--- src/rtl/avalon_mm_pkg.sv ---
// Shared types and defaults for the Avalon-MM burst master.
package avalon_mm_pkg;

  localparam int DEF_DATA_W  = 32;
  localparam int DEF_ADDR_W  = 32;
  localparam int DEF_BURST_W = 4;
  localparam int DEF_TIMEOUT = 255;

  typedef enum logic [1:0] {
    IDLE    = 2'd0,
    RD_CMD  = 2'd1,
    RD_DATA = 2'd2,
    WR_BEAT = 2'd3
  } state_e;

  // Largest burst a BURSTCOUNT field of burst_w bits may carry.
  function automatic int max_burst(input int burst_w);
    return 1 << (burst_w - 1);
  endfunction

endpackage

--- src/rtl/avalon_timeout_cnt.sv ---
// Saturating up-counter that flags LIMIT consecutive enabled cycles without a clear.
// LIMIT = 0 disables the expiry output entirely.
module avalon_timeout_cnt #(
  parameter int LIMIT = 255
) (
  input  logic clk,
  input  logic rst_n,
  input  logic clr,
  input  logic en,
  output logic expired
);

  localparam int CW = (LIMIT < 2) ? 1 : $clog2(LIMIT);
  localparam logic [CW-1:0] LAST = CW'((LIMIT == 0) ? 0 : LIMIT - 1);

  logic [CW-1:0] cnt_q, cnt_d;
  logic          at_last;

  assign at_last = (cnt_q == LAST);
  assign expired = (LIMIT != 0) && en && at_last;

  // Count idle cycles, holding at the last value so the counter never wraps.
  always_comb begin
    cnt_d = cnt_q;
    if (clr) begin
      cnt_d = '0;
    end else if (en && !at_last) begin
      cnt_d = cnt_q + CW'(1);
    end
  end

  // Counter state register.
  always_ff @(posedge clk or negedge rst_n) begin
    if (!rst_n) begin
      cnt_q <= '0;
    end else begin
      cnt_q <= cnt_d;
    end
  end

endmodule

--- src/rtl/avalon_mm_burst_master.sv ---
// Avalon-MM burst master: pipelined burst reads, burst writes, byte enables,
// LOCK and a no-progress timeout that aborts the burst with a sticky bus_error.
module avalon_mm_burst_master
  import avalon_mm_pkg::*;
#(
  parameter int DATA_W  = DEF_DATA_W,
  parameter int ADDR_W  = DEF_ADDR_W,
  parameter int BURST_W = DEF_BURST_W,
  parameter int TIMEOUT = DEF_TIMEOUT
) (
  input  logic                CLK,
  input  logic                RST_N,
  // core side
  input  logic                start,
  input  logic                rnw,
  input  logic                lock_in,
  input  logic [ADDR_W-1:0]   address_to_access,
  input  logic [DATA_W/8-1:0] byteenable_in,
  input  logic [BURST_W-1:0]  burst_len,
  input  logic [DATA_W-1:0]   data_to_write,
  output logic                wdata_ack,
  output logic [DATA_W-1:0]   data_read,
  output logic                rdata_valid,
  output logic                done,
  output logic                busy,
  output logic                bus_error,
  // Avalon-MM side
  output logic [ADDR_W-1:0]   ADDRESS,
  output logic [DATA_W/8-1:0] BYTEENABLE,
  output logic [BURST_W-1:0]  BURSTCOUNT,
  output logic [DATA_W-1:0]   WRITEDATA,
  output logic                READ,
  output logic                WRITE,
  output logic                BEGINTRANSFER,
  output logic                LOCK,
  input  logic [DATA_W-1:0]   READDATA,
  input  logic                READDATAVALID,
  input  logic                WAITREQUEST
);

  localparam logic [BURST_W-1:0] MAX_LEN = BURST_W'(max_burst(BURST_W));

  state_e                state_q, state_d;
  logic [ADDR_W-1:0]     addr_q, addr_d;
  logic [DATA_W/8-1:0]   be_q, be_d;
  logic [BURST_W-1:0]    len_q, len_d;
  logic [BURST_W-1:0]    beat_q, beat_d;
  logic                  lock_q, lock_d;
  logic                  begin_q, begin_d;
  logic [DATA_W-1:0]     data_read_q, data_read_d;
  logic                  rdata_valid_q, rdata_valid_d;
  logic                  done_q, done_d;
  logic                  bus_error_q, bus_error_d;

  logic                  in_read, cmd_phase, rd_beat, progress;
  logic [BURST_W-1:0]    beat_inc;
  logic                  last_beat;
  logic                  tmo_clr, tmo_en, tmo_expired, abort;

  assign in_read   = (state_q == RD_CMD) || (state_q == RD_DATA);
  assign cmd_phase = (state_q == RD_CMD) || (state_q == WR_BEAT);
  // A pipelined slave may return data while the command is still in RD_CMD.
  assign rd_beat   = in_read && READDATAVALID;
  assign progress  = (cmd_phase && !WAITREQUEST) || rd_beat;
  assign beat_inc  = beat_q + BURST_W'(1);
  assign last_beat = (beat_inc == len_q);

  // The counter is held clear in IDLE, so every burst starts from zero.
  assign tmo_clr = (state_q == IDLE) || progress;
  assign tmo_en  = (state_q != IDLE);
  assign abort   = tmo_expired && !progress;

  avalon_timeout_cnt #(
    .LIMIT (TIMEOUT)
  ) u_timeout (
    .clk     (CLK),
    .rst_n   (RST_N),
    .clr     (tmo_clr),
    .en      (tmo_en),
    .expired (tmo_expired)
  );

  // Next-state, beat counting and registered-output logic for the burst FSM.
  always_comb begin
    state_d       = state_q;
    addr_d        = addr_q;
    be_d          = be_q;
    len_d         = len_q;
    beat_d        = beat_q;
    lock_d        = lock_q;
    begin_d       = 1'b0;
    data_read_d   = data_read_q;
    rdata_valid_d = 1'b0;
    done_d        = 1'b0;
    bus_error_d   = bus_error_q;

    case (state_q)
      IDLE: begin
        if (start) begin
          bus_error_d = 1'b0;
          if (burst_len == '0) begin
            done_d = 1'b1;
          end else begin
            addr_d  = address_to_access;
            be_d    = byteenable_in;
            // Oversized requests are clamped to the largest legal burst.
            len_d   = (burst_len > MAX_LEN) ? MAX_LEN : burst_len;
            lock_d  = lock_in;
            beat_d  = '0;
            begin_d = 1'b1;
            state_d = rnw ? RD_CMD : WR_BEAT;
          end
        end
      end

      RD_CMD, RD_DATA: begin
        if (rd_beat) begin
          data_read_d   = READDATA;
          rdata_valid_d = 1'b1;
          beat_d        = beat_inc;
        end
        if (rd_beat && last_beat) begin
          done_d  = 1'b1;
          state_d = IDLE;
        end else if (abort) begin
          done_d      = 1'b1;
          bus_error_d = 1'b1;
          state_d     = IDLE;
        end else if ((state_q == RD_CMD) && !WAITREQUEST) begin
          state_d = RD_DATA;
        end
      end

      WR_BEAT: begin
        if (!WAITREQUEST) begin
          beat_d = beat_inc;
          if (last_beat) begin
            done_d  = 1'b1;
            state_d = IDLE;
          end else begin
            begin_d = 1'b1;
          end
        end else if (abort) begin
          done_d      = 1'b1;
          bus_error_d = 1'b1;
          state_d     = IDLE;
        end
      end

      default: state_d = IDLE;
    endcase
  end

  // State, latched command and registered core-side outputs.
  always_ff @(posedge CLK or negedge RST_N) begin
    if (!RST_N) begin
      state_q       <= IDLE;
      addr_q        <= '0;
      be_q          <= '0;
      len_q         <= '0;
      beat_q        <= '0;
      lock_q        <= 1'b0;
      begin_q       <= 1'b0;
      data_read_q   <= '0;
      rdata_valid_q <= 1'b0;
      done_q        <= 1'b0;
      bus_error_q   <= 1'b0;
    end else begin
      state_q       <= state_d;
      addr_q        <= addr_d;
      be_q          <= be_d;
      len_q         <= len_d;
      beat_q        <= beat_d;
      lock_q        <= lock_d;
      begin_q       <= begin_d;
      data_read_q   <= data_read_d;
      rdata_valid_q <= rdata_valid_d;
      done_q        <= done_d;
      bus_error_q   <= bus_error_d;
    end
  end

  assign READ          = (state_q == RD_CMD);
  assign WRITE         = (state_q == WR_BEAT);
  assign BEGINTRANSFER = begin_q && cmd_phase;
  assign LOCK          = lock_q && (state_q != IDLE);
  assign ADDRESS       = addr_q;
  assign BYTEENABLE    = be_q;
  assign BURSTCOUNT    = len_q;
  assign WRITEDATA     = WRITE ? data_to_write : '0;

  assign wdata_ack     = WRITE && !WAITREQUEST;
  assign data_read     = data_read_q;
  assign rdata_valid   = rdata_valid_q;
  assign done          = done_q;
  assign busy          = (state_q != IDLE);
  assign bus_error     = bus_error_q;

endmodule

--- config.mk ---
export PLATFORM = ihp-sg13g2
export DESIGN_NAME = avalon_mm_burst_master
export DESIGN_NICKNAME = d
export VERILOG_FILES = /design/src/rtl/avalon_mm_pkg.sv /design/src/rtl/avalon_timeout_cnt.sv /design/src/rtl/avalon_mm_burst_master.sv
export SDC_FILE = /design/constraint.sdc
export NUM_CORES = 1
export LEC_CHECK = 0
export BUFFER_PORTS_ARGS = -buffer_cell sg13g2_buf_2
export CORE_ASPECT_RATIO = 1.4
export CORE_MARGIN = 25
export CORE_UTILIZATION = 30
export DETAILED_ROUTE_END_ITERATION = 10
export GPL_ROUTABILITY_DRIVEN = 0
export HOLD_SLACK_MARGIN = 0.02
export PLACE_DENSITY = 0.54
export RECOVER_POWER = 50
export SYNTH_ARGS = -nofsm -noshare
export SYNTH_HDL_FRONTEND = slang
export SYNTH_HIERARCHICAL = 1
export SYNTH_SLANG_ARGS = --single-unit
--- constraint.sdc ---
create_clock -name CLK -period 2.2 [get_ports CLK]
set_input_delay 0.22 -clock CLK [delete_from_list [all_inputs] [get_ports CLK]]
set_output_delay 0.22 -clock CLK [all_outputs]
set_load 0.01 [all_outputs]
# Word level (Yosys, flattened, before mapping)

Cells that the tools add are included.

Register bits after elaboration: 91
Latch bits: 0
RAM bits: 0
Bits in read-only memories: 0
Input port bits: 111
Output and inout port bits: 113
Word-level logic and storage cells: 95
Memories: 0

Add/sub/neg operators: 2
$mul: 0
Divide/modulo/power cells: 0
Magnitude comparators: 1
Eq/ne operators: 14
Shift operators: 0
Mux-type cells: 38
Bitwise operators: 1
Reduce and logical (&&, ||, !) cells: 27

Operator list:

| cell                                                          | number |
|---|---|
| 32-bit two-way mux                                            | 1 |
| 4-bit two-way mux                                             | 5 |
| 2-bit two-way mux                                             | 9 |
| 1-bit two-way mux                                             | 16 |
| 8-bit two-way mux                                             | 2 |
| 4-bit case mux with 3 select lines                            | 1 |
| 1-bit logical AND                                             | 10 |
| 2-bit inequality test, second input constant                  | 5 |
| 8-bit by 1-bit adder with 8-bit output, second input constant | 1 |
| 8-bit equality test, second input constant                    | 1 |
| 1-bit case mux with 3 select lines                            | 2 |
| 2-bit case mux with 3 select lines                            | 1 |
| 3-bit AND reduction                                           | 2 |
| 5-bit AND reduction                                           | 1 |
| 4-bit by 1-bit adder with 4-bit output, second input constant | 1 |
| 2-bit equality test, second input constant                    | 2 |
| 4-bit equality test                                           | 1 |
| 4-bit greater-than comparator, second input constant          | 1 |
| 4-bit logical NOT                                             | 1 |
| 1-bit logical OR                                              | 4 |
| 4-bit inequality test, second input constant                  | 1 |
| 4-bit AND reduction                                           | 1 |
| 2-bit nonzero test                                            | 2 |
| 1-bit logical NOT                                             | 3 |
| other kinds (9)                                               | 9 |

# Logic depth before layout (Yosys ltp)

Gate-level depths: netlist of run 1.

Depth after elaboration: 9
Mapped depth: 9
Depth with buffers taken out: 9

# Hierarchy

The synthesis of run 1 kept the hierarchy.

Modules (own cells, without submodules):

| module                 | times used | cells each | area each (µm²) | sequential area each (µm²) |
|---|---|---|---|---|
| avalon_mm_burst_master | 1          | 284        | 6787.6          | 4066.1 |
| avalon_timeout_cnt     | 1          | 43         | 729.4           | 391.9 |

# Worst setup path before layout of run 1

No wires, ideal clock.

Kind: register to register
Start: reg u_timeout.cnt_q[2]
End: reg state_q[1]
Library setup time: 125 ps
Arrival time: 1083 ps
Data required time: 2075 ps
Slack: 992 ps
Stages on the path, launching flop included: 9
Buffers on the path: 0
Period minus slack after synthesis: 1208 ps
Cell sequence: dfrbpq_1 nand4_1 or2_1 nor3_1 inv_1 o21ai_1 nand2_1 o21ai_1 a21oi_1

Cells in the longest elaborated chain, start to end: 6
Elaborated cells on any way between the ends: 9
Classes of those cells: eq/ne: 3; mux: 3; reduce/logical: 3

Ends and longest elaborated chain:

| element                            | line                          | RTL |
|---|---|---|
| from (decl)                        | avalon_timeout_cnt.sv:16      | `logic [CW-1:0] cnt_q, cnt_d;` |
| from (signal assigned)             | avalon_timeout_cnt.sv:37      | `cnt_q <= cnt_d;` |
| 8-bit equality test (*)            | avalon_timeout_cnt.sv:19      | `assign at_last = (cnt_q == LAST);` |
| 1-bit logical AND (*)              | avalon_timeout_cnt.sv:20      | `assign expired = (LIMIT != 0) && en && at_last;` |
| named net tmo_expired              | avalon_mm_burst_master.sv:58  | `logic tmo_clr, tmo_en, tmo_expired, abort;` |
| 1-bit logical AND (*)              | avalon_mm_burst_master.sv:71  | `assign abort = tmo_expired && !progress;` |
| 2-bit two-way mux                  | avalon_mm_burst_master.sv:125 | `end else if (abort) begin` |
| 2-bit two-way mux                  | avalon_mm_burst_master.sv:122 | `if (rd_beat && last_beat) begin` |
| 2-bit case mux with 3 select lines | avalon_mm_burst_master.sv:97  | `case (state_q)` |
| to (signal assigned)               | avalon_mm_burst_master.sv:169 | `state_q <= state_d;` |
| to (decl)                          | avalon_mm_burst_master.sv:43  | `state_e state_q, state_d;` |

Mark *: on every way through the listed nets, which the timed path passes. The rest lies on a longest branch.
A chain may end at the register's enable or synchronous reset.

# Worst setup path after layout of run 1

Start: reg state_q[1]
End: out WRITEDATA[1]

Cells in the longest elaborated chain, start to end: 2

Ends and longest elaborated chain:

| element             | line                          | RTL |
|---|---|---|
| 2-bit equality test | avalon_mm_burst_master.sv:184 | `assign WRITE = (state_q == WR_BEAT);` |
| 32-bit two-way mux  | avalon_mm_burst_master.sv:190 | `assign WRITEDATA = WRITE ? data_to_write : '0;` |
| to (decl)           | avalon_mm_burst_master.sv:31  | `output logic [DATA_W-1:0] WRITEDATA,` |

Every way passes these cells.

==> results.json, run 1 <==
{
  "status": "complete, but fails checks",
  "failed_checks": "max-fanout violations",
  "cts_inserted_buffers": 17,
  "num_rows": 49,
  "grt_max_degree": 17,
  "first_pass_iters": 4,
  "num_vias": 3191,
  "fmax_mhz": 618,
  "cp_cell_sequence": "and2_1 -> buf_1 -> buf_1 -> buf_1 -> and2_1 -> buf_2",
  "holdCritPathClass": "input port to register",
  "initial_core_util_pct": 30.5,
  "die_h_um": 237,
  "finalCoreUtilization_pct": 40.9,
  "cp_common_cell": "buf_1",
  "post_synth.cell_area_avg_um2": 23.0,
  "core_um2": 24600,
  "path_class": "register to output pin",
  "multi_input_area_um2": 2610,
  "synth_warnings": 4,
  "grt_pass1_vias": 3458,
  "die_x_um": 184,
  "crit_path_end_kind": "output pin",
  "drv_slew": 0,
  "cts_tree": "built",
  "synth.distinct_cells": 28,
  "max_cap_violations": 0,
  "wire_per_inst_um": 33.3,
  "htree_levels": 4,
  "tns_ps": 0,
  "grt_pass1_wl_um": 27700,
  "insertion_delay_ps": 300,
  "crit_path_max_fanout": 8,
  "syn_nets": 438,
  "via_per_inst": 5.44,
  "numPortBuffers": 223,
  "syn_inst": 327,
  "drive_gt1_share_pct": 32.7,
  "drc": 0,
  "worst_pin_slew_ps": 407,
  "n_antenna_cell": 0,
  "cp.arrival_ps": 1400,
  "critPathRequiredTime_ps": 1980,
  "postCtsHoldBufs": 0,
  "max-clock-path-buffers": 2,
  "fin_crit_ps": 1620,
  "io_pins": 224,
  "syn_area_um2": 7520,
  "rsz0062_at_grt": "false",
  "ir_worst_vdd_uv": 11300,
  "cts.clk_slew.worst_paths_ps": 30,
  "fillCellCount": 1533,
  "seqCellArea_um2": 4460,
  "cts-root-buf": "buf_8",
  "p_leak_nw": 979,
  "critical_path.slowest_cell": "dfrbpq_1",
  "fin_crit_sh_pct": 73.5,
  "finClkSkew_ps": 6.78,
  "cts_resized": 0,
  "critical_path.top_delay_family": "buffers and inverters",
  "cts_sinks": 91,
  "ant_nets": 0,
  "cellPowerDensity_nw_per_um2": 718,
  "cp_num_buf_inv": 4,
  "finalInstanceArea_um2": 10100,
  "die-area_um2": 43600,
  "holdWs_ps": 98.0,
  "startpoint_type": "register",
  "seq_area_frac_synth_pct": 59.3,
  "drv_fanout": 1,
  "finalSetupViolCount": 0,
  "slowest_delay_ps": 240,
  "wirelength_um": 19500,
  "area_delta_synth_final_pct": 33.9,
  "cts_setup_buffers": 0,
  "gr-total-overflow": 0,
  "post-dp-hpwl_um": 16700,
  "track_usage_pct": 5.98,
  "placed_area_um2": 9390,
  "antenna_found_initial": 0,
  "drt_iter0_drc": 160,
  "slew_headroom_pct": 83.8,
  "taps": 0,
  "nets": 695,
  "ys_ff_latch": 91,
  "hold_viol": 0,
  "p_total_w": 0.00723
}
-- per-stage QoR --
stage               std cells  setup WS [ps]
CTS                       587            560
detailed placement        565            627
finish                    587            583
global route              587            446
floorplan                 327            992
global placement          565            714
-- synthesized netlist by cell type --
cell	number	area, µm²
or3_1	4	50.8
and2_1	37	336
xor2_1	5	72.6
o21ai_1	20	181
nand2b_1	6	54.4
a21o_1	2	25.4
buf_1	6	43.5
or2_1	2	18.1
dfrbpq_1	91	4460
mux2_2	6	120
a22oi_1	3	32.5
nor3_1	4	36.3
nor2_2	1	10.9
nor4_2	1	21.8
xnor2_1	3	43.5
nand4_1	3	32.7
nand3b_1	2	25.4
buf_8	6	142
buf_16	4	181
buf_4	1	14.5
nor2b_1	8	72.6
a21oi_1	10	90.7
buf_2	1	9.07
mux2_1	66	1200
nand2_1	8	58.1
inv_1	10	54.4
nand3_1	6	54.4
nor2_1	11	79.8
-- report_power, final --
part / switching, W / total (W) / internal [W]
Combinational: 0.00101 / 0.00212 / 0.00111
Sequential: 0.000266 / 0.00351 / 0.00325
Clock: 0.000502 / 0.00160 / 0.00109
-- per-layer routing --
layer | wire (µm) | vias up | track usage [%]
Metal1 | - | 1711 | -
Metal3 | 9790 | 27 | 10.3
Metal2 | 9530 | 1453 | 14.0
Metal4 | 216 | 0 | 0
Metal5 | 0 | - | 0
-- sequential cells by signal, summed over array words and instances (netlist names) --
name,cells
beat_q,4
begin_q,1
BYTEENABLE,4
bus_error,1
rdata_valid,1
BURSTCOUNT,4
data_read,32
ADDRESS,32
state_q,2
u_timeout/cnt_q,8
lock_q,1
done,1
-- cell type report --
type / count / share of cell area [%]
sequential: 91 / 44.3
multi-input combinational: 208 / 26.0
timing repair buffer: 256 / 21.5
clock buffer: 17 / 7.45
inverter: 10 / 0.541
clock inverter: 5 / 0.270
-- cells by family (layout without fill, tap and decap cells) --
family,count (synthesis),count (layout),share of synthesized area (%)
buffers and inverters,28,288,5.91
xor gates and xnor gates,8,8,1.54
AOI/OAI and AO/OA,35,35,4.39
and+or+nand+nor,93,93,11.3
DFF,91,91,59.3
muxes,72,72,17.5
-- cells in the final DEF (no fill, tap or decap), drive strengths merged --
cell and instances:
xor2 5, xnor2 3, nand3b 2, and2 37, nor2b 8, or3 4, a21o 2, nor3 4
buf 273, nor2 12, nand2b 6, nand2 8, a22oi 3, a21oi 10, mux2 72, or2 2
o21ai 20, nor4 1, nand4 3, nand3 6, inv 15, dfrbpq 91
-- final timing paths --
| path | start | to | slack, ps | cells after the start |
|---|---|---|---|---|
| min in group asynchronous | RST_N | data_read[4] | 240 | 1 |
| min | start | bus_error | 100 | 2 |
| max reg2reg | state_q[1] | ADDRESS[24] | 740 | 5 |
| min reg2reg | bus_error | bus_error | 300 | 2 |
| max in group asynchronous | RST_N | ADDRESS[8] | 1410 | 3 |
| max | state_q[1] | WRITEDATA[1] | 580 | 6 |
Note: power is estimated with default switching activity, not from simulation.
==> run 2, diff against run 1 <==
Settings changed: PLACE_DENSITY 0.54 to 0.57.
Clock period 2.2 ns to 1.4 ns, I/O delays scaled along.
==> results.json, run 2 (synthesized netlist as in run 1, its figures left out) <==
{
  "hold_start": "address_to_access[11]",
  "wire_per_inst_um": 30.5,
  "num_rows": 49,
  "area_delta_synth_final_pct": 48.4,
  "worst_pin_slew_ps": 363,
  "mostFrequentLayoutCells": "buf_2, buf_1, dfrbpq_1",
  "via_per_inst": 5.18,
  "crit_path_max_fanout": 8,
  "taps": 0,
  "cp.arrival_ps": 1180,
  "place_inst": 586,
  "fillCellCount": 1417,
  "final_common_cell": "buf_2",
  "rsz0062_at_grt": "false",
  "drt_iter0_drc": 202,
  "max-clock-path-buffers": 2,
  "seq_power_share_pct": 47.4,
  "post-dp-hpwl_um": 16600,
  "crit_path_end_kind": "output pin",
  "slew_headroom_pct": 85.5,
  "cts.clk_slew.worst_paths_ps": 30,
  "die_x_um": 184,
  "ir_worst_vdd_uv": 14100,
  "initial_core_util_pct": 30.5,
  "swShare_pct": 24.6,
  "p_switching_w": 0.00287,
  "drv_fanout": 1,
  "top_layer_used": "Metal4",
  "htree_levels": 4,
  "holdCritPathClass": "input port to register",
  "die-area_um2": 43600,
  "layoutNonFillerInstCount": 662,
  "drv_slew": 0,
  "n_antenna_cell": 0,
  "startpoint_type": "register",
  "cts_tree": "built",
  "cellPowerDensity_nw_per_um2": 1050,
  "grt_pass1_wl_um": 28700,
  "num_vias": 3432,
  "finalSetupViolCount": 0,
  "finClkSkew_ps": 5.00,
  "max_cap_violations": 0,
  "grt_max_degree": 17,
  "track_usage_pct": 6.12,
  "first_pass_iters": 4,
  "power_frac_clock_pct": 21.5,
  "cts_sinks": 91,
  "seqCellArea_um2": 4460,
  "nets": 770,
  "ant_nets": 0,
  "cts_inserted_buffers": 17,
  "wirelength_um": 20200,
  "p_int_w": 0.00880,
  "metal2Wirelength_um": 10500,
  "fin_crit_ps": 1320,
  "cts-root-buf": "buf_8",
  "combPwrFrac_pct": 31.1,
  "setup.worst_path.start": "state_q[0]",
  "fmax_mhz": 757,
  "finalInstanceArea_um2": 11200,
  "fin_crit_sh_pct": 94.4,
  "multi_input_area_um2": 2620,
  "die_h_um": 237,
  "p_leak_nw": 941,
  "path_class": "register to output pin",
  "hold_viol": 0,
  "r2r-start": "state_q[0]",
  "drc": 0,
  "insertion_delay_ps": 300,
  "tns_ps": 0,
  "wl_metal3_um": 9480,
  "antenna_found_initial": 0,
  "wl_metal4_um": 168,
  "grt_pass1_vias": 3687,
  "failed_checks": "max-fanout violations",
  "drive_gt1_share_pct": 31.4,
  "placed_area_um2": 9610,
  "gr-total-overflow": 0,
  "io_pins": 224,
  "critPathRequiredTime_ps": 1260,
  "core_um2": 24600,
  "status": "complete, but fails checks",
  "numPortBuffers": 223
}
-- run 2: cell types whose count changed in the layout (fill, tap and decap cells not counted), sizes merged --
cell	before	now
dlygate4sd3	0	51
buf	273	297
-- run 2: cell type report --
cell class,instances,share of cell area (%)
Clock buffer,17,6.72
Clock inverter,5,0.244
Inverter,10,0.488
Multi-Input combinational cell,208,23.5
Sequential cell,91,40.0
Timing Repair Buffer,331,29.1
-- run 2: worst paths after layout --
path                            endpoint  cells after the start  slack, ps
max                        WRITEDATA[22]                      7         80
min                          ADDRESS[11]                      2         40
max reg2reg                data_read[30]                      6        180
min reg2reg                    bus_error                      2        290
max in group asynchronous    ADDRESS[12]                      3        670
min in group asynchronous    ADDRESS[23]                      1        220
-- run 2: critical path, stage by stage, from the launching register on --
cell	delay, ps
dfrbpq_2	210
buf_2	100
and2_2	130
buf_1	90
buf_4	110
buf_1	80
and2_1	90
buf_2	80
-- run 2: stage by stage --
step	util [%]	hold WS, ps	setup WS, ps	total power [W]
final	45.3	41.5	78.6	0.0117
after global routing	45.3	20.2	2.49	0.0123
after CTS	44.9	20.3	5.06	0.0119
after detailed placement	39.0	280	65.6	0.00927
after global placement	38.9	280	181	0.00919
after floorplan	-	212	192	0.00751
-- run 2: power groups by stage --
stage	Combinational [W]	Clock, W	Sequential (W)
2_1_floorplan	0.00183	0	0.00567
3_3_place_gp	0.00362	0	0.00557
3_5_place_dp	0.00368	0	0.00559
4_1_cts	0.00376	0.00257	0.00557
5_1_grt	0.00396	0.00265	0.00564
6_report	0.00363	0.00251	0.00553
-- run 2: what timing repair did --
item                                    CTS  global route
gates resized for setup                   3             3
hold buffers                             40            11
endpoints found under the hold margin    40            11
endpoints found under the setup margin   16            15
pin swaps                                 0             0
setup buffers                             0             3
-- run 2: routing by layer --
metal,up-vias,global-route usage [%]
Metal5,-,0
Metal4,0,0
Metal3,27,10.1
Metal2,1540,14.9
Metal1,1865,-
==> run 3, diff against run 2 <==
Settings changed: CORE_UTILIZATION 30 to 43, PLACE_DENSITY 0.57 to 0.77, REMOVE_ABC_BUFFERS set to 1.
==> results.json, run 3 (synthesized netlist as in run 1, its figures left out) <==
{
  "finClkSkew_ps": 5.38,
  "slowest_delay_ps": 320,
  "track_usage_pct": 7.57,
  "max_cap_violations": 0,
  "path_class": "register to register",
  "fmax_mhz": 785,
  "fillCellCount": 870,
  "insertion_delay_ps": 290,
  "mostFrequentLayoutCells": "buf_2, buf_1, dfrbpq_1",
  "wirelength_um": 19800,
  "drive_gt1_share_pct": 31.8,
  "layoutNonFillerInstCount": 619,
  "max-clock-path-buffers": 2,
  "worst_pin_slew_ps": 371,
  "failed_checks": "max-fanout violations",
  "cts-root-buf": "buf_8",
  "die_h_um": 206,
  "pre_cts_ws_ps": 127,
  "finalSetupViolCount": 0,
  "die_x_um": 162,
  "n_antenna_cell": 0,
  "drv_slew": 0,
  "cp_cell_sequence": "nor2_2 -> inv_1 -> buf_1 -> nand3_1 -> or3_1 -> a21oi_1",
  "critical_path.slowest_cell": "nand3_1",
  "startpoint_type": "register",
  "slew_headroom_pct": 85.2,
  "grt_pass1_wl_um": 27300,
  "seqCellArea_um2": 4460,
  "place_inst": 573,
  "io_pins": 224,
  "ant_nets": 0,
  "cp.arrival_ps": 1430,
  "grt_pass1_vias": 3402,
  "final_common_cell": "buf_2",
  "taps": 0,
  "num_vias": 3456,
  "nets": 727,
  "finalInstanceArea_um2": 10500,
  "placed_area_um2": 9470,
  "area_delta_synth_final_pct": 39.7,
  "fin_crit_ps": 1270,
  "gr-total-overflow": 0,
  "drc": 0,
  "cts.clk_slew.worst_paths_ps": 30,
  "htree_levels": 4,
  "initial_core_util_pct": 43.7,
  "die-area_um2": 33400,
  "first_pass_iters": 4,
  "p_leak_nw": 507,
  "cellPowerDensity_nw_per_um2": 1090,
  "crit_path_max_fanout": 7,
  "critical_path.top_delay_family": "simple AND/OR/NAND/NOR gates",
  "cts_inserted_buffers": 17,
  "ir_worst_vdd_uv": 12900,
  "crit_path_end_kind": "register",
  "hold_viol": 0,
  "holdCritPathClass": "input port to register",
  "wire_per_inst_um": 32.0,
  "drt_iter0_drc": 155,
  "rsz0062_at_grt": "false",
  "status": "complete, but fails checks",
  "via_per_inst": 5.58,
  "fin_crit_sh_pct": 90.9,
  "antenna_found_initial": 0,
  "cp_num_buf_inv": 2,
  "cts_tree": "built",
  "num_rows": 41,
  "drv_fanout": 1,
  "multi_input_area_um2": 2610,
  "core_um2": 17200,
  "tns_ps": 0,
  "finalCoreUtilization_pct": 61.1,
  "cts_sinks": 91,
  "numPortBuffers": 223,
  "critPathRequiredTime_ps": 1560,
  "post-dp-hpwl_um": 16600,
  "grt_max_degree": 17,
  "finalWorstSetupSlack_ps": 127
}
run 3: area by class of cell:
type / instances / area share, %
sequential: 91 / 42.5
clock inverter: 5 / 0.259
clock buffer: 17 / 7.14
inverter: 10 / 0.518
timing repair buffer: 288 / 24.7
multi-input combinational: 208 / 24.9
run 3: power by group:
part	internal [W]	switching, W	total [W]
clock network	0.00172	0.000759	0.00248
registers	0.00510	0.000441	0.00554
logic	0.00181	0.00165	0.00346
total	0.00863	0.00285	0.0115
run 3: worst reg2reg max path, stage delays in order (launching register included):
cell	delay, ps
dfrbpq_1	230
nor2_2	90
inv_1	50
buf_1	170
nand3_1	320
or3_1	220
a21oi_1	80
run 3: routing by layer:
layer	routed length (µm)	part of all wire [%]	GRT usage [%]	vias to the layer above
Metal1	-	-	-	1778
Metal5	0	0	0	-
Metal3	9160	46	12.1	67
Metal2	10300	52	18.9	1611
Metal4	374	1.9	0	0
run 3: final timing paths:
kind	start	to	slack [ps]	depth (start not counted)
setup / recovery	state_q[1]	u_timeout/cnt_q[5]	130	6
max in group asynchronous	RST_N	ADDRESS[6]	710	3
min in group asynchronous	RST_N	data_read[8]	160	1
setup reg to reg	state_q[1]	u_timeout/cnt_q[5]	130	6
hold reg to reg	data_read[28]	data_read[28]	310	1
hold / removal	READDATA[25]	data_read[25]	40	2
run 3: repair_timing:
action / 4_1_cts / 5_1_grt
hold buffers: 3 / 18
resized for setup: 0 / 0
setup endpoints to repair: 0 / 2
setup buffers: 0 / 3
hold endpoints to repair: 3 / 18
run 3: metrics by stage:
step	total power [W]	hold WS, ps
2_1_floorplan	0.00734	212
3_3_place_gp	0.00905	296
3_5_place_dp	0.00914	309
4_1_cts	0.0117	22.7
5_1_grt	0.0120	20.6
6_report	0.0115	41.6
